This design was run with a modified .lib file in place of the original IHP SG13G2 PDK's. Gate delays, capacitances and power were changed (see the excerpt below), so these are not the results of the original IHP SG13G2. The PDK's .lef, .gds and wire RC files are unchanged.

## src/rtl/ifmap_mem_stream.sv

```systemverilog
// Input-feature-map memory: bit-serial load of NUM_TS binary spike maps, then a row burst to
// every PE on start/timestep-done, then per-PE next-row replies as {dest, opcode, data}.
module ifmap_mem_stream #(
  parameter int unsigned IFMAP_SIZE   = 25,
  parameter int unsigned NUM_TS       = 2,
  parameter int unsigned NUM_PE       = 5,
  parameter int unsigned PE_BASE_ID   = 5,
  parameter int unsigned ADDR_W       = 4,
  parameter int unsigned OP_W         = 4,
  parameter int unsigned OP_START     = 0,
  parameter int unsigned OP_TS_DONE   = 15,
  parameter int unsigned OP_PPE_INPUT = 1,
  parameter int unsigned OP_EOR       = 14,
  parameter int unsigned PKT_W        = ADDR_W + OP_W + IFMAP_SIZE,
  localparam int unsigned TS_W        = (NUM_TS > 1) ? $clog2(NUM_TS) : 1,
  localparam int unsigned IDX_W       = (IFMAP_SIZE > 1) ? $clog2(IFMAP_SIZE) : 1
) (
  input  logic             clk,
  input  logic             rst,
  input  logic             load_valid,
  output logic             load_ready,
  input  logic [TS_W-1:0]  load_ts,
  input  logic [IDX_W-1:0] load_row,
  input  logic [IDX_W-1:0] load_col,
  input  logic             load_data,
  output logic             load_done,
  input  logic             req_valid,
  output logic             req_ready,
  input  logic [PKT_W-1:0] req_pkt,
  output logic             out_valid,
  input  logic             out_ready,
  output logic [PKT_W-1:0] out_pkt,
  output logic [TS_W-1:0]  cur_ts,
  output logic             err_bad_op
);

  localparam int unsigned NUM_ROWS = NUM_TS * IFMAP_SIZE;
  localparam int unsigned TOTAL    = NUM_ROWS * IFMAP_SIZE;
  localparam int unsigned CNT_W    = $clog2(TOTAL + 1);
  localparam int unsigned PTR_W    = $clog2(IFMAP_SIZE + 1);
  localparam int unsigned MEM_AW   = (NUM_ROWS > 1) ? $clog2(NUM_ROWS) : 1;
  localparam int unsigned PE_W     = (NUM_PE > 1) ? $clog2(NUM_PE) : 1;

  typedef enum logic [1:0] {StIdle, StServe, StBurst, StReply} state_e;

  state_e                state_q;
  logic [IFMAP_SIZE-1:0] mem [NUM_ROWS];
  logic [TS_W-1:0]       cur_ts_q;
  logic [PTR_W-1:0]      ptr_q [NUM_PE];
  logic [PE_W-1:0]       bst_q;
  logic [CNT_W-1:0]      cnt_q;
  logic                  load_done_q;
  logic                  out_valid_q;
  logic [PKT_W-1:0]      out_pkt_q;
  logic                  err_q;

  function automatic logic [MEM_AW-1:0] row_addr(input logic [TS_W-1:0]  ts,
                                                 input logic [PTR_W-1:0] row);
    return MEM_AW'(ts) * MEM_AW'(IFMAP_SIZE) + MEM_AW'(row);
  endfunction

  function automatic logic [PKT_W-1:0] mk_pkt(input logic [ADDR_W-1:0]     dest,
                                              input logic [OP_W-1:0]       op,
                                              input logic [IFMAP_SIZE-1:0] data);
    return {dest, op, data};
  endfunction

  // Extra MSB on the range checks keeps them meaningful for any parameter set.
  logic              load_ok;
  logic [MEM_AW-1:0] wr_addr;
  assign load_ok = load_valid
                && ({1'b0, load_ts}  < (TS_W + 1)'(NUM_TS))
                && ({1'b0, load_row} < (IDX_W + 1)'(IFMAP_SIZE))
                && ({1'b0, load_col} < (IDX_W + 1)'(IFMAP_SIZE));
  assign wr_addr = row_addr(load_ts, PTR_W'(load_row));

  always_ff @(posedge clk) begin
    if (load_ok) begin
      mem[wr_addr][load_col] <= load_data;
    end
  end

  logic [ADDR_W-1:0] req_src;
  logic [OP_W-1:0]   req_op;
  logic              req_fire;
  logic              req_is_burst;
  logic              req_is_pe;
  logic [PE_W-1:0]   req_pe;
  logic [TS_W-1:0]   ts_nxt;
  logic [TS_W-1:0]   burst_ts;
  logic [PE_W-1:0]   bst_nxt;
  logic              unused_req_data;

  assign req_src      = req_pkt[PKT_W-1 -: ADDR_W];
  assign req_op       = req_pkt[PKT_W-ADDR_W-1 -: OP_W];
  assign req_fire     = req_valid && req_ready;
  assign req_is_burst = (req_op == OP_W'(OP_START)) || (req_op == OP_W'(OP_TS_DONE));
  assign req_is_pe    = (int'(req_op) == int'(req_src)) && (int'(req_src) >= PE_BASE_ID)
                     && (int'(req_src) < PE_BASE_ID + NUM_PE);
  assign req_pe       = PE_W'(req_src - ADDR_W'(PE_BASE_ID));
  assign ts_nxt       = (cur_ts_q == TS_W'(NUM_TS - 1)) ? '0 : cur_ts_q + TS_W'(1);
  assign burst_ts     = (req_op == OP_W'(OP_TS_DONE)) ? ts_nxt : cur_ts_q;
  assign bst_nxt      = bst_q + PE_W'(1);
  assign unused_req_data = ^req_pkt[IFMAP_SIZE-1:0];

  always_ff @(posedge clk or posedge rst) begin
    if (rst) begin
      state_q     <= StIdle;
      cur_ts_q    <= '0;
      bst_q       <= '0;
      cnt_q       <= '0;
      load_done_q <= 1'b0;
      out_valid_q <= 1'b0;
      out_pkt_q   <= '0;
      err_q       <= 1'b0;
      for (int k = 0; k < NUM_PE; k++) begin
        ptr_q[k] <= '0;
      end
    end else begin
      if (load_ok && (cnt_q != CNT_W'(TOTAL))) begin
        cnt_q <= cnt_q + CNT_W'(1);
      end
      load_done_q <= (cnt_q == CNT_W'(TOTAL));

      unique case (state_q)
        StIdle: begin
          if (load_done_q) state_q <= StServe;
        end
        StServe: begin
          if (req_fire) begin
            if (req_is_burst) begin
              cur_ts_q    <= burst_ts;
              bst_q       <= '0;
              out_valid_q <= 1'b1;
              out_pkt_q   <= mk_pkt(ADDR_W'(PE_BASE_ID), OP_W'(OP_PPE_INPUT),
                                    mem[row_addr(burst_ts, '0)]);
              state_q     <= StBurst;
            end else if (req_is_pe) begin
              out_valid_q <= 1'b1;
              state_q     <= StReply;
              if (ptr_q[req_pe] < PTR_W'(IFMAP_SIZE)) begin
                out_pkt_q     <= mk_pkt(req_src, OP_W'(OP_PPE_INPUT),
                                        mem[row_addr(cur_ts_q, ptr_q[req_pe])]);
                ptr_q[req_pe] <= ptr_q[req_pe] + PTR_W'(1);
              end else begin
                out_pkt_q <= mk_pkt(req_src, OP_W'(OP_EOR), '0);
              end
            end else begin
              err_q <= 1'b1;
            end
          end
        end
        StBurst: begin
          if (out_ready) begin
            if (bst_q == PE_W'(NUM_PE - 1)) begin
              out_valid_q <= 1'b0;
              state_q     <= StServe;
              // Each PE already holds its first row, so its next request is row k+1.
              for (int k = 0; k < NUM_PE; k++) begin
                ptr_q[k] <= PTR_W'(k + 1);
              end
            end else begin
              bst_q     <= bst_nxt;
              out_pkt_q <= mk_pkt(ADDR_W'(PE_BASE_ID) + ADDR_W'(bst_nxt), OP_W'(OP_PPE_INPUT),
                                  mem[row_addr(cur_ts_q, PTR_W'(bst_nxt))]);
            end
          end
        end
        StReply: begin
          if (out_ready) begin
            out_valid_q <= 1'b0;
            state_q     <= StServe;
          end
        end
      endcase
    end
  end

  assign load_ready = 1'b1;
  assign load_done  = load_done_q;
  assign req_ready  = (state_q == StServe) && load_done_q;
  assign out_valid  = out_valid_q;
  assign out_pkt    = out_pkt_q;
  assign cur_ts     = cur_ts_q;
  assign err_bad_op = err_q;

endmodule

```

## config.mk

```make
export PLATFORM = ihp-sg13g2
export DESIGN_NAME = ifmap_mem_stream
export DESIGN_NICKNAME = d
export VERILOG_FILES = /design/src/rtl/ifmap_mem_stream.sv
export SDC_FILE = /design/constraint.sdc
export NUM_CORES = 2
export LEC_CHECK = 0
export ABC_AREA = 0
export BUFFER_PORTS_ARGS = -buffer_cell sg13g2_buf_2
export CAP_MARGIN = 20
export CELL_PAD_IN_SITES_DETAIL_PLACEMENT = 0
export CELL_PAD_IN_SITES_GLOBAL_PLACEMENT = 1
export CORE_MARGIN = 22
export CORE_UTILIZATION = 35
export CTS_CLUSTER_SIZE = 7
export DETAILED_ROUTE_END_ITERATION = 10
export GPL_TIMING_DRIVEN = 0
export LIB_FILES = /design/modified/sg13g2_stdcell_typ_1p20V_25C.lib
export PLACE_DENSITY = 0.59
export SYNTH_ARGS = -nofsm -noshare
export SYNTH_HDL_FRONTEND = slang
export SYNTH_SLANG_ARGS = --single-unit
```

## constraint.sdc

```tcl
create_clock -name clk -period 4.47 [get_ports clk]
set_input_delay 0 -clock clk [delete_from_list [all_inputs] [get_ports clk]]
set_output_delay 0 -clock clk [all_outputs]
set_load 0.01 [all_outputs]
```

## ihp-sg13g2_excerpts/config.mk

```make
# Excerpt of ihp-sg13g2/config.mk
# The design's config.mk overrides what is set with ?=.
export DONT_USE_CELLS += \
sg13g2_lgcp_1 \
sg13g2_sighold \
sg13g2_slgcp_1 \
sg13g2_dfrbp_2
export MIN_ROUTING_LAYER    ?= Metal2
export MAX_ROUTING_LAYER    ?= Metal5
```

## ihp-sg13g2_excerpts/tech.lef

```lef
# Excerpt of ihp-sg13g2/lef/sg13g2_tech.lef
LAYER Metal2
  TYPE ROUTING ;
  DIRECTION VERTICAL ;
  PITCH 0.48 ;
  WIDTH 0.20 ;
END Metal2
LAYER Metal3
  TYPE ROUTING ;
  DIRECTION HORIZONTAL ;
  PITCH 0.42 ;
  WIDTH 0.20 ;
END Metal3
LAYER Metal4
  TYPE ROUTING ;
  DIRECTION VERTICAL ;
  PITCH 0.48 ;
  WIDTH 0.20 ;
END Metal4
LAYER Metal5
  TYPE ROUTING ;
  DIRECTION HORIZONTAL ;
  PITCH 0.42 ;
  WIDTH 0.20 ;
END Metal5
# Excerpt of ihp-sg13g2/lef/sg13g2_stdcell.lef
SITE CoreSite
  CLASS CORE ;
  SIZE 0.48 BY 3.78 ;
END CoreSite
```

## ihp-sg13g2_excerpts/setRC.tcl

```tcl
# Excerpt of ihp-sg13g2/setRC.tcl
# Resistance in kohm and capacitance in pF, per um of wire. Final timing uses extracted values instead.
set_layer_rc -layer Metal2 -resistance 2.53519E-03 -capacitance 1.69121E-04
set_layer_rc -layer Metal3 -resistance 1.54329E-03 -capacitance 1.82832E-04
set_layer_rc -layer Metal4 -resistance 6.31424E-04 -capacitance 1.66454E-04
set_layer_rc -layer Metal5 -resistance 6.84051E-04 -capacitance 8.57431E-05
set_wire_rc -signal -resistance 2.07259E-03 -capacitance 1.73072E-04
set_wire_rc -clock -resistance 2.48603E-03 -capacitance 1.44812E-04
```

## ihp-sg13g2_excerpts/modified/cells.lib

```liberty
/* modified .lib (not the original values) */
/* An excerpt, not the whole library; the values are the modified ones that the flow read. Cells:
   for some kinds of gate, the type with the most total area after synthesis. Some cells of the
   worst setup path after layout are included. Delay tables are given for some arcs of that path,
   cut to the rows and columns near its slews and loads. The other tables are samples, cut to their
   first index points. Other cells, attributes and tables are omitted. */
/* /design/modified/sg13g2_stdcell_typ_1p20V_25C.lib (modified) */
library (sg13g2_stdcell_typ_1p20V_25C) {
  delay_model : table_lookup;
  capacitive_load_unit (1,pf);
  leakage_power_unit : "1pW";
  time_unit : "1ns";
  voltage_unit : "1V";
  nom_voltage : 1.2;
  power_lut_template (POWER_7x7ds1) {
    variable_1 : input_transition_time;
    variable_2 : total_output_net_capacitance;
  }
  lu_table_template (TIMING_DELAY_7x7ds1) {
    variable_1 : input_net_transition;
    variable_2 : total_output_net_capacitance;
  }
  power_lut_template (passive_POWER_7x1ds1) {
    variable_1 : input_transition_time;
  }
  cell (sg13g2_a21oi_1) {
    area : 9.072;
    cell_leakage_power : 72.1205;
    pin (Y) {
      direction : "output";
      function : "!((A1*A2)+B1)";
      timing () {
        related_pin : "A1";
        timing_sense : negative_unate;
        timing_type : combinational;
        cell_rise (TIMING_DELAY_7x7ds1) {
          index_1 ("0.0966, 0.174, 0.3294");
          index_2 ("0.001, 0.0234, 0.039");
          values ( \
            "0.0849979, 0.24706, 0.352894", \
            "0.101482, 0.278989, 0.38617", \
            "0.121962, 0.335297, 0.44951" \
          );
        }
      }
    }
    pin (A1) {
      direction : "input";
      capacitance : 0.00358656;
    }
    pin (A2) {
      direction : "input";
      capacitance : 0.00362889;
    }
    pin (B1) {
      direction : "input";
      capacitance : 0.00342517;
    }
  }
  cell (sg13g2_and2_1) {
    area : 9.072;
    cell_leakage_power : 99.0792;
    pin (X) {
      direction : "output";
      function : "(A*B)";
      timing () {
        related_pin : "A";
        timing_sense : positive_unate;
        timing_type : combinational;
        cell_rise (TIMING_DELAY_7x7ds1) {
          index_1 ("0.0186, 0.0966");
          index_2 ("0.001, 0.0234");
          values ( \
            "0.0682864, 0.139134", \
            "0.101442, 0.173292" \
          );
        }
      }
    }
    pin (A) {
      direction : "input";
      capacitance : 0.00231373;
    }
    pin (B) {
      direction : "input";
      capacitance : 0.00230787;
    }
  }
  cell (sg13g2_buf_1) {
    area : 7.2576;
    cell_leakage_power : 100.388;
    pin (X) {
      direction : "output";
      function : "A";
    }
    pin (A) {
      direction : "input";
      capacitance : 0.0028066;
    }
  }
  cell (sg13g2_buf_2) {
    area : 9.072;
    pin (X) {
      direction : "output";
      function : "A";
      timing () {
        related_pin : "A";
        timing_sense : positive_unate;
        timing_type : combinational;
        cell_rise (TIMING_DELAY_7x7ds1) {
          index_1 ("0.0186, 0.0966, 0.174");
          index_2 ("0.0468, 0.078");
          values ( \
            "0.13756, 0.185264", \
            "0.179548, 0.2272", \
            "0.207568, 0.255292" \
          );
        }
      }
    }
    pin (A) {
      direction : "input";
      capacitance : 0.00324788;
    }
  }
  cell (sg13g2_buf_8) {
    area : 23.5872;
    pin (X) {
      direction : "output";
      function : "A";
      timing () {
        related_pin : "A";
        timing_sense : positive_unate;
        timing_type : combinational;
        cell_fall (TIMING_DELAY_7x7ds1) {
          index_1 ("0.0186, 0.0966, 0.174, 0.3294");
          index_2 ("0.001, 0.1872, 0.312");
          values ( \
            "0.0687145, 0.140157, 0.179089", \
            "0.109216, 0.181977, 0.220975", \
            "0.136181, 0.211301, 0.250315", \
            "0.175135, 0.255582, 0.294662" \
          );
        }
      }
    }
    pin (A) {
      direction : "input";
      capacitance : 0.0106216;
    }
  }
  cell (sg13g2_dfrbpq_1) {
    area : 48.9888;
    cell_leakage_power : 296.099;
    pin (Q) {
      direction : "output";
      function : "IQ";
      timing () {
        related_pin : "CLK";
        timing_sense : non_unate;
        timing_type : rising_edge;
        cell_rise (TIMING_DELAY_7x7ds1) {
          index_1 ("0.0186, 0.0966, 0.174");
          index_2 ("0.001, 0.0234, 0.039");
          values ( \
            "0.228216, 0.323472, 0.386713", \
            "0.283069, 0.379165, 0.442576", \
            "0.320546, 0.416465, 0.47986" \
          );
        }
      }
    }
    pin (CLK) {
      direction : "input";
      capacitance : 0.0034344;
      internal_power () {
        rise_power (passive_POWER_7x1ds1) {
          index_1 ("0.0186, 0.0966");
          values ( \
            "0.0102735, 0.00991427" \
          );
        }
      }
    }
    pin (D) {
      direction : "input";
      capacitance : 0.00176033;
    }
    pin (RESET_B) {
      direction : "input";
      capacitance : 0.00630746;
    }
    ff (IQ,IQN) {
      clear : "RESET_B'";
      clocked_on : "CLK";
      next_state : "D";
    }
  }
  cell (sg13g2_inv_1) {
    area : 5.4432;
    cell_leakage_power : 35.2818;
    pin (Y) {
      direction : "output";
      function : "!(A)";
      timing () {
        related_pin : "A";
        timing_sense : negative_unate;
        timing_type : combinational;
        cell_rise (TIMING_DELAY_7x7ds1) {
          index_1 ("0.0186, 0.0966");
          index_2 ("0.001, 0.0234, 0.039");
          values ( \
            "0.0178913, 0.0738603, 0.111479", \
            "0.0346551, 0.11082, 0.149938" \
          );
        }
      }
    }
    pin (A) {
      direction : "input";
      capacitance : 0.00352696;
    }
  }
  cell (sg13g2_mux2_1) {
    area : 18.144;
    cell_leakage_power : 187.218;
    pin (X) {
      direction : "output";
      function : "(!S*A0)+(S*A1)";
      timing () {
        related_pin : "A0";
        timing_sense : positive_unate;
        timing_type : combinational;
        cell_rise (TIMING_DELAY_7x7ds1) {
          index_1 ("0.0186, 0.0966");
          index_2 ("0.001, 0.0234, 0.039");
          values ( \
            "0.101091, 0.191455, 0.248255", \
            "0.146533, 0.237323, 0.294246" \
          );
        }
      }
      internal_power () {
        related_pin : "S";
        rise_power (POWER_7x7ds1) {
          index_1 ("0.0186, 0.0966");
          index_2 ("0.001, 0.0234, 0.039");
          values ( \
            "0.00807833, 0.00841706, 0.00844153", \
            "0.00799703, 0.00831859, 0.00837057" \
          );
        }
      }
    }
    pin (A0) {
      direction : "input";
      capacitance : 0.00269713;
    }
    pin (A1) {
      direction : "input";
      capacitance : 0.00279807;
    }
    pin (S) {
      direction : "input";
      capacitance : 0.0048988;
    }
  }
  cell (sg13g2_nand2_1) {
    area : 7.2576;
    cell_leakage_power : 63.3716;
    pin (Y) {
      direction : "output";
      function : "!(A*B)";
      timing () {
        related_pin : "A";
        timing_sense : negative_unate;
        timing_type : combinational;
        cell_fall (TIMING_DELAY_7x7ds1) {
          index_1 ("0.0966, 0.174, 0.3294");
          index_2 ("0.001, 0.0234, 0.039");
          values ( \
            "0.0561071, 0.175535, 0.243988", \
            "0.0697191, 0.21327, 0.286401", \
            "0.088334, 0.272584, 0.358378" \
          );
        }
      }
      internal_power () {
        related_pin : "B";
        rise_power (POWER_7x7ds1) {
          index_1 ("0.0186, 0.0966, 0.174");
          index_2 ("0.001, 0.0234, 0.039");
          values ( \
            "0.00232096, 0.00249651, 0.00246714", \
            "0.00213945, 0.00233454, 0.00234072", \
            "0.00227787, 0.00226116, 0.00230532" \
          );
        }
      }
    }
    pin (A) {
      direction : "input";
      capacitance : 0.00357855;
    }
    pin (B) {
      direction : "input";
      capacitance : 0.00369287;
    }
  }
  cell (sg13g2_nor2_1) {
    area : 7.2576;
    cell_leakage_power : 80.4358;
    pin (Y) {
      direction : "output";
      function : "!(A+B)";
      timing () {
        related_pin : "A";
        timing_sense : negative_unate;
        timing_type : combinational;
        cell_fall (TIMING_DELAY_7x7ds1) {
          index_1 ("0.0966, 0.174");
          index_2 ("0.001, 0.0234");
          values ( \
            "0.0483505, 0.115852", \
            "0.0625221, 0.149126" \
          );
        }
      }
    }
    pin (A) {
      direction : "input";
      capacitance : 0.003588;
    }
    pin (B) {
      direction : "input";
      capacitance : 0.00344449;
    }
  }
  cell (sg13g2_o21ai_1) {
    area : 9.072;
    cell_leakage_power : 122.841;
    pin (Y) {
      direction : "output";
      function : "!((A1+A2)*B1)";
      timing () {
        related_pin : "A1";
        timing_sense : negative_unate;
        timing_type : combinational;
        cell_rise (TIMING_DELAY_7x7ds1) {
          index_1 ("0.0186, 0.0966, 0.174");
          index_2 ("0.001, 0.0234");
          values ( \
            "0.0715204, 0.239281", \
            "0.102023, 0.273954", \
            "0.121856, 0.303629" \
          );
        }
      }
    }
    pin (A1) {
      direction : "input";
      capacitance : 0.003911;
    }
    pin (A2) {
      direction : "input";
      capacitance : 0.0038751;
    }
    pin (B1) {
      direction : "input";
      capacitance : 0.00372317;
    }
  }
  cell (sg13g2_or4_1) {
    area : 14.5152;
    cell_leakage_power : 101.769;
    pin (X) {
      direction : "output";
      function : "(A+B+C+D)";
      timing () {
        related_pin : "A";
        timing_sense : positive_unate;
        timing_type : combinational;
        cell_rise (TIMING_DELAY_7x7ds1) {
          index_1 ("0.0186, 0.0966");
          index_2 ("0.001, 0.0234");
          values ( \
            "0.090517, 0.183836", \
            "0.148244, 0.241358" \
          );
        }
      }
    }
    pin (A) {
      direction : "input";
      capacitance : 0.00274312;
    }
    pin (B) {
      direction : "input";
      capacitance : 0.00264698;
    }
    pin (C) {
      direction : "input";
      capacitance : 0.00261225;
    }
    pin (D) {
      direction : "input";
      capacitance : 0.00252523;
    }
  }
  cell (sg13g2_tiehi) {
    area : 7.2576;
    cell_leakage_power : 34.259;
    pin (L_HI) {
      direction : "output";
      function : "1";
    }
  }
  cell (sg13g2_xnor2_1) {
    area : 14.5152;
    cell_leakage_power : 103.227;
    pin (Y) {
      direction : "output";
      function : "!(A^B)";
      timing () {
        related_pin : "A";
        timing_sense : non_unate;
        timing_type : combinational;
        cell_rise (TIMING_DELAY_7x7ds1) {
          index_1 ("0.0186, 0.0966, 0.174");
          index_2 ("0.001, 0.0234");
          values ( \
            "0.0669072, 0.22929", \
            "0.100783, 0.268857", \
            "0.121828, 0.303031" \
          );
        }
      }
    }
    pin (A) {
      direction : "input";
      capacitance : 0.00730833;
    }
    pin (B) {
      direction : "input";
      capacitance : 0.0066148;
    }
  }
}
```

# results with the modified .lib
-- Word-level counts from Yosys, hierarchy flattened
Memories as Yosys holds them, arrays and structs flattened.
Index checks and enable logic that the tools add are counted.
- bits in latches: 0
- register bits: 78
- memories kept: 1
- bits in read-only memories: 0
- logic and storage cells: 124
- memory bits (writable): 1250
- memories (name ; depth ; width ; read ports ; clocked after memory_dff ; wr ports ; RTL line ; text):
    mem ; 50 ; 25 ; 3 ; 0 ; 1 ; 47 ; logic [IFMAP_SIZE-1:0] mem [NUM_ROWS];
- order comparisons: 9
- shifts and indexed selects: 0
- multipliers: 3
- reductions and logical operators: 21
- equality and inequality tests: 19
- bitwise logic cells: 3
- add/sub/neg operators: 9
- mux-type cells: 46
- divide/modulo/power cells: 0
- operators with widths (operator ; count):
    two-way mux 25 bit ; 7
    two-way mux 33 bit ; 5
    case mux 33 bit (2 select lines) ; 1
    case mux 25 bit (2 select lines) ; 1
    two-way mux 29 bit ; 1
    bitwise mux 25 bit ; 1
    != test 2 bit (second input constant) ; 10
    multiplier 1 x 5 -> 6 bit (second input constant) ; 3
    binary-select mux 5 bit (select 3 bit) ; 1
    demux 5 bit (select 3 bit) ; 1
    less-than comparator 5 bit (second input constant) ; 3
    two-way mux 5 bit ; 3
    two-way mux 2 bit ; 7
    adder 6 x 5 -> 6 bit ; 2
    two-way mux 3 bit ; 4
    AND reduction 6 bit ; 2
    adder 11 x 1 -> 11 bit (second input constant) ; 1
    == test 11 bit (second input constant) ; 1
    != test 11 bit (second input constant) ; 1
    two-way mux 1 bit ; 10
    AND reduction 5 bit ; 2
    logical AND 1 bit ; 9
    case mux 2 bit (4 select lines) ; 1
    AND reduction 7 bit ; 1
    other kinds (30) ; 32

-- Depth between registers and ports, before layout
- word-level depth: 12
- depth in mapped cells: 20

-- Least setup slack after synthesis
Ideal clock, no wire load.
- path type: reg-to-reg
- start point: register ptr_q[15] (netlist name)
- end point: register out_pkt_q[24] (netlist: out_pkt[24])
- period minus slack after synthesis: 2.537 ns
- path slack: 1.933 ns
- library setup time: 0.212 ns
- data arrival time: 2.325 ns
- stages on the path, launching flop included: 17
- buffers on the path: 5
- required time: 4.258 ns
- path through: dfrbpq_1 -> mux2_1 -> buf_4 -> and3_2 -> a221oi_1 -> buf_2 -> and2_1 -> buf_4 -> or3_2 -> buf_16 -> buf_16 -> mux4_1 -> mux4_1 -> nor2_1 -> nor4_2 -> o21ai_1 -> a221oi_1
- longest elaborated chain between the ends: 10
- ends and longest elaborated chain (item ; RTL line ; text):
    from (decl) ; 49 ; logic [PTR_W-1:0] ptr_q [NUM_PE];
    from (signal, indexed assignment) ; 144 ; ptr_q[req_pe] <= ptr_q[req_pe] + PTR_W'(1);
    from (signal, indexed assignment) ; 160 ; ptr_q[k] <= PTR_W'(k + 1);
    binary-select mux 5 bit (select 3 bit) (*) ; 141, 143 ;
    two-way mux 5 bit (implied by the code) (*) (2 in a row) ; 141, 143 ;
    adder 6 x 5 -> 6 bit ; 59 ; return MEM_AW'(ts) * MEM_AW'(IFMAP_SIZE) + MEM_AW'(row);
    memory read (50 x 25 bit) ; - ;
    two-way mux 29 bit (*) ; 141 ; if (ptr_q[req_pe] < PTR_W'(IFMAP_SIZE)) begin
    two-way mux 33 bit (*) ; 138 ; end else if (req_is_pe) begin
    two-way mux 33 bit (*) ; 131 ; if (req_is_burst) begin
    two-way mux 33 bit (*) ; 130 ; if (req_fire) begin
    case mux 33 bit (2 select lines) (*) ; 125 ; unique case (state_q)
    to (signal assigned) ; 135 ; out_pkt_q <= mk_pkt(ADDR_W'(PE_BASE_ID), OP_W'(OP_PPE_INPUT),
    to (signal assigned) ; 142 ; out_pkt_q <= mk_pkt(req_src, OP_W'(OP_PPE_INPUT),
    to (signal assigned) ; 146 ; out_pkt_q <= mk_pkt(req_src, OP_W'(OP_EOR), '0);
    to (decl) ; 54 ; logic [PKT_W-1:0] out_pkt_q;
Every way passes the cells marked *; elsewhere a longest branch is shown, timed or not. The select of a mux whose other input is x is not followed.
A chain may end at the register's enable or synchronous reset.

-- Final worst setup path
- start point: input req_pkt[30]
- end point: register out_pkt_q[0] (netlist: out_pkt[0])
- longest elaborated chain between the ends: 12
- ends and longest elaborated chain (item ; RTL line ; text):
    from (decl) ; 29 ; input logic [PKT_W-1:0] req_pkt,
    subtractor 3 bit ; 100 ; assign req_pe = PE_W'(req_src - ADDR_W'(PE_BASE_ID));
    inverter 3 -> 4 bit (implied by the code) ; 141, 143 ;
    binary-select mux 5 bit (select 3 bit) ; 141, 143 ;
    two-way mux 5 bit (implied by the code) (2 in a row) ; 141, 143 ;
    adder 6 x 5 -> 6 bit ; 59 ;
    memory read (50 x 25 bit) ; - ;
    two-way mux 29 bit ; 141 ;
    two-way mux 33 bit ; 138 ;
    two-way mux 33 bit ; 131 ;
    two-way mux 33 bit ; 130 ;
    case mux 33 bit (2 select lines) ; 125 ;
Parallel ways exist; a longest one is shown, timed or not. The select of a mux whose other input is x is not followed.

-- Cells and area after synthesis, for the excerpt's cell types
- cells by type (cell type ; count ; area (µm²)):
    dfrbpq_1 ; 1326 ; 64959.1
    mux2_1 ; 1531 ; 27778.5
    nand2_1 ; 1606 ; 11655.7
    o21ai_1 ; 467 ; 4236.6
    buf_1 ; 525 ; 3810.2
    nor2_1 ; 360 ; 2612.7
    buf_2 ; 236 ; 2141.0
    a21oi_1 ; 226 ; 2050.3
    buf_8 ; 65 ; 1533.2
    and2_1 ; 91 ; 825.6
    inv_1 ; 111 ; 604.2
    or4_1 ; 23 ; 333.8
    xnor2_1 ; 20 ; 290.3
    tiehi ; 1 ; 7.3
    other types (28) ; 1137 ; 16527.9
    all cells ; 7725 ; 139366.4

-- Slew, load and delay along the final worst setup path
Extracted parasitics: loads include the wires, and delays are computed at the effective capacitance, not at the whole load.
- path type: input-to-reg
- input arrival: 0.0000 ns
- arc by arc (cell type ; arc ; transitions ; input wire delay (ns) ; input slew (ns) ; output load (pF) ; arc delay (ns)):
    dlygate4sd3_1 ; A -> X ; fall -> fall ; 0.0000 ; 0.0001 ; 0.0120 ; 0.4217
    buf_8 ; A -> X ; fall -> fall ; 0.0001 ; 0.0695 ; 0.0202 ; 0.1025
    buf_1 ; A -> X ; fall -> fall ; 0.0002 ; 0.0268 ; 0.0567 ; 0.2020
    buf_8 ; A -> X ; fall -> fall ; 0.0010 ; 0.1955 ; 0.0134 ; 0.1466
    buf_1 ; A -> X ; fall -> fall ; 0.0002 ; 0.0307 ; 0.0568 ; 0.2035
    nor2_2 ; A -> Y ; fall -> rise ; 0.0007 ; 0.1961 ; 0.0446 ; 0.2182
    nand2_1 ; A -> Y ; rise -> fall ; 0.0014 ; 0.1979 ; 0.0037 ; 0.0906
    buf_2 ; A -> X ; fall -> fall ; 0.0000 ; 0.0664 ; 0.0620 ; 0.1756
    buf_2 ; A -> X ; fall -> fall ; 0.0020 ; 0.1127 ; 0.0546 ; 0.1884
    buf_2 ; A -> X ; fall -> fall ; 0.0002 ; 0.1012 ; 0.1568 ; 0.3058
    a21oi_1 ; A1 -> Y ; fall -> rise ; 0.0109 ; 0.2703 ; 0.0046 ; 0.1460
    buf_2 ; A -> X ; rise -> rise ; 0.0000 ; 0.1048 ; 0.0724 ; 0.2201
    nor2_1 ; A -> Y ; rise -> fall ; 0.0003 ; 0.1675 ; 0.0044 ; 0.0744
    buf_2 ; A -> X ; fall -> fall ; 0.0000 ; 0.0480 ; 0.0228 ; 0.1135
    buf_2 ; A -> X ; fall -> fall ; 0.0002 ; 0.0514 ; 0.0285 ; 0.1235
    buf_2 ; A -> X ; fall -> fall ; 0.0003 ; 0.0610 ; 0.1971 ; 0.3310
    buf_4 ; A -> X ; fall -> fall ; 0.0104 ; 0.3377 ; 0.0534 ; 0.2192
    buf_2 ; A -> X ; fall -> fall ; 0.0021 ; 0.0701 ; 0.1420 ; 0.2656
    a221oi_1 ; A2 -> Y ; fall -> rise ; 0.0195 ; 0.2486 ; 0.0512 ; 0.7467
    a22oi_1 ; B2 -> Y ; rise -> fall ; 0.0028 ; 0.8373 ; 0.0044 ; 0.1993
    nand3b_1 ; A_N -> Y ; fall -> fall ; 0.0000 ; 0.2083 ; 0.0379 ; 0.3793
    a22oi_1 ; B2 -> Y ; fall -> rise ; 0.0018 ; 0.3495 ; 0.0054 ; 0.1860
- data arrival time: 5.1141 ns
- required time: 4.8079 ns
- path slack: -0.3062 ns

# results with the modified .lib
==> key figures <==
Status
  • Status: finished with violations
  • Failing checks: fanout limit, setup timing

CTS
  • CTS root buffer: buf_16
  • CTS H-tree lvls: 5
  • Longest Clk Path Bufs: 4
  • Cts bufs inserted: around 240
  • Clock Pin Slew Worst Setup and Hold Paths: approximately 0.030 ns
  • Clock latency on the worst-skew pair: about 0.58 ns
  • TritonCTS sink count: 1,326
  • CTS tree: built

Critical path
  • Crit path kind: primary input to register
  • Worst endpoint data arrival time: roughly 5.1 ns
  • Critical path fanouts, max: 8
  • Crit end category: register
  • Top delay family on crit path: buffers and inverters
  • Slowest-stage cell, CP: a221oi_1
  • Worst EP required: 4.81 ns
  • Worst path most repeated cell: buf_2
  • Critical path launch point type: primary input
  • WP buf/inv: 14
  • CP peak stage delay: around 0.75 ns
  • Worst-path cell chain: dlygate4sd3_1 -> buf_8 -> buf_1 -> buf_8 -> buf_1 -> nor2_2 -> nand2_1 -> buf_2 -> buf_2 -> buf_2 -> a21oi_1 -> buf_2 -> nor2_1 -> buf_2 -> buf_2 -> buf_2 -> buf_4 -> buf_2 -> a221oi_1 -> a22oi_1 -> nand3b_1 -> a22oi_1

Floorplanning
  • Die area: approximately 460,000 um2
  • # Taps: 0
  • Die boundary height: ~680 um
  • Die Wd: around 680 um
  • Top-Level Pins: slightly below 90
  • Core footprint: a little under 400,000 um2
  • Site Rows: about 170
  • Initial Utilization: between 30% and 40%

Global route
  • GRT Total Usage: 22.6%
  • Vias in the first global route: around 70k
  • First-pass GRT wire length: between 900,000 and 1,000,000 um
  • Grt total ovfl: 0
  • Initial antenna violation count: a little under 60
  • Largest net degree at the start of global routing: 17

Power and ir drop
  • Pleak: 9330 nW
  • P per Cell Area: ~190 nW/um2
  • Peak supply drop: roughly 22,000 uV

Yosys
  • Yosys cell types: 42
  • Syn Area/Cell: around 18 um2
  • Ys Warns: 1
  • Cells after synthesis: slightly below 8k
  • Synthesized flop and latch total: 1,326
  • Register area share after synthesis: 46.6%
  • Cell Area, Synth: ~140,000 um2

Routing
  • Vias/cell: between 8 and 9
  • Drt total wl: slightly above 800,000 um
  • Vias: between 80k and 90k
  • Avg WL per Cell: ~83 um
  • Post-route ant nets: 0
  • DRC Markers: 0
  • 1st-iter DRT viols: around 14k
  • Drt first pass iters: 8

Placed design
  • Place WS: -3.16 ns
  • Dpl cell area: 154,000 um2
  • RePlAce Congestion: between 0.6 and 0.7
  • Port Buffers: 51
  • Final HPWL DP: between 600,000 and 700,000 um

Timing
  • Final Hold Viols: 0
  • Final Max Slew Viols: 0
  • Worst clock skew: 0.0379 ns
  • Max_slew headroom: 48.3%
  • Max Fclk: roughly 0.21 GHz
  • RSZ-0062 raised after global routing: true
  • Fin crit share: 107%
  • Post-layout min period: 4.78 ns
  • Final WS setup: -0.306 ns
  • Final setup vio count: 17
  • Final setup TNS: -1.93 ns
  • Max-fanout violation count: 8
  • Actual slew at the worst max-slew pin: between 1 and 1.5 ns

Layout
  • Fin area: roughly 170,000 um2
  • P&R area growth vs syn: 19.7%
  • Fill count: about 24k
  • Share of cells above drive strength 1: under 10%
  • Most common library cell in the layout ignoring fill and taps: nand2_1
  • Most frequent cells in the layout: nand2_1, mux2_1, dfrbpq_1, tiehi, buf_1
  • Final nets: between 10k and 15k
  • Post-Route Utilization: 42.2%

Job
  • Max Cap Viol: 0

Hold path
  • Hold WC Path Type: primary input to register
what timing repair did:
action / CTS / global route
endpoints found under the hold margin: 24 / 0
setup buffers: 10 / 4
hold buffers: 12 / 0
setup endpoints to repair: 38 / 29
pin swaps: 24 / 18
gates resized for setup: 265 / 63
synthesized netlist by cell type (all sizes together):
cell type / number / area (um2)
a21o: 45 / 573
nand3: 202 / 1830
nand4: 54 / 588
xnor2: 20 / 290
and2: 91 / 826
and4: 12 / 174
nor4: 52 / 588
a22oi: 178 / 1930
nand3b: 10 / 127
and3: 10 / 127
or2: 16 / 145
mux2: 1531 / 27800
nand2: 1610 / 11700
buf: 915 / 9080
nand2b: 50 / 454
nor2b: 33 / 303
mux4: 133 / 5070
tiehi: 1 / 7.26
o21ai: 467 / 4240
xor2: 6 / 87.1
a221oi: 109 / 1580
inv: 112 / 611
nor2: 365 / 2670
or4: 23 / 334
nor3: 113 / 1050
a21oi: 228 / 2080
dfrbpq: 1326 / 65000
or3: 13 / 167
tightest hold or removal path: cells and delay by family:
family          cells  cell delay, ns
compound gates      2            0.19
buf+inv             2            0.52
metrics by stage:
| stage | total power, mW | hold slack [ns] | std cells |
|---|---|---|---|
| floorplan | 17.2 | 0.249 | 8975 |
| global route | 32.0 | 0.0769 | 9992 |
| CTS | 31.3 | 0.0368 | 9983 |
| finish | 31.9 | 0.213 | 10000 |
| detailed placement | 19.7 | 0.348 | 9722 |
| global placement | 19.1 | 0.344 | 9026 |
cell type report:
class                      count  area, um2  share of cell area (%)
sequential                  1326      65000                    38.9
tie                         1251       9080                    5.44
buffer                       915       9340                    5.60
inverter                     112        611                   0.366
clock buffer                 241      10900                    6.55
clock inverter                 1       10.9                 0.00653
antenna                       16       87.1                  0.0522
timing repair buffer         769       6990                    4.19
multi-input combinational   5371      64800                    38.9
flip-flops by register name, summed over array words and instances, names as in the netlist:
register,count
out_valid,1
cur_ts,1
bst_q,3
load_done,1
cnt_q,11
mem,1250
out_pkt,31
err_bad_op,1
ptr_q,25
state_q,2
metal layers:
metal   wire, um  track usage [%]
Metal5     42000             3.15
Metal4    151000             9.82
Metal3    352000             35.8
Metal2    282000             42.7
final timing paths:
| path | cells past startpoint | endpoint | from | slack (ns) |
|---|---|---|---|---|
| worst min register to register | 2 | ptr_q[17] | ptr_q[17] | 0.40 |
| worst max register to register | 16 | out_pkt[0] | ptr_q[12] | -0.21 |
| max in group asynchronous | 8 | ptr_q[24] | rst | 2.55 |
| min in group asynchronous | 4 | out_pkt[9] | rst | 0.54 |
| worst min-delay path | 4 | state_q[0] | out_ready | 0.21 |
| worst max-delay path | 22 | out_pkt[0] | req_pkt[30] | -0.31 |
cells by family (layout without fill, tap and decap cells):
family / Yosys count / count (layout) / share of synthesized area [%]
other cells: 1 / 1267 / 0.00521
simple gates: 2654 / 2654 / 15.1
buf+inv: 1027 / 2038 / 6.96
compound gates: 1027 / 1027 / 7.46
mux: 1664 / 1664 / 23.6
xor+xnor: 26 / 26 / 0.271
flops: 1326 / 1326 / 46.6
report_power, final:
| part | switching (mW) | internal, mW | total (mW) |
|---|---|---|---|
| clock network | 5.01 | 6.91 | 11.9 |
| registers | 0.187 | 15.2 | 15.4 |
| logic | 3.46 | 1.06 | 4.52 |
Note: power is estimated with default switching activity, not from simulation.
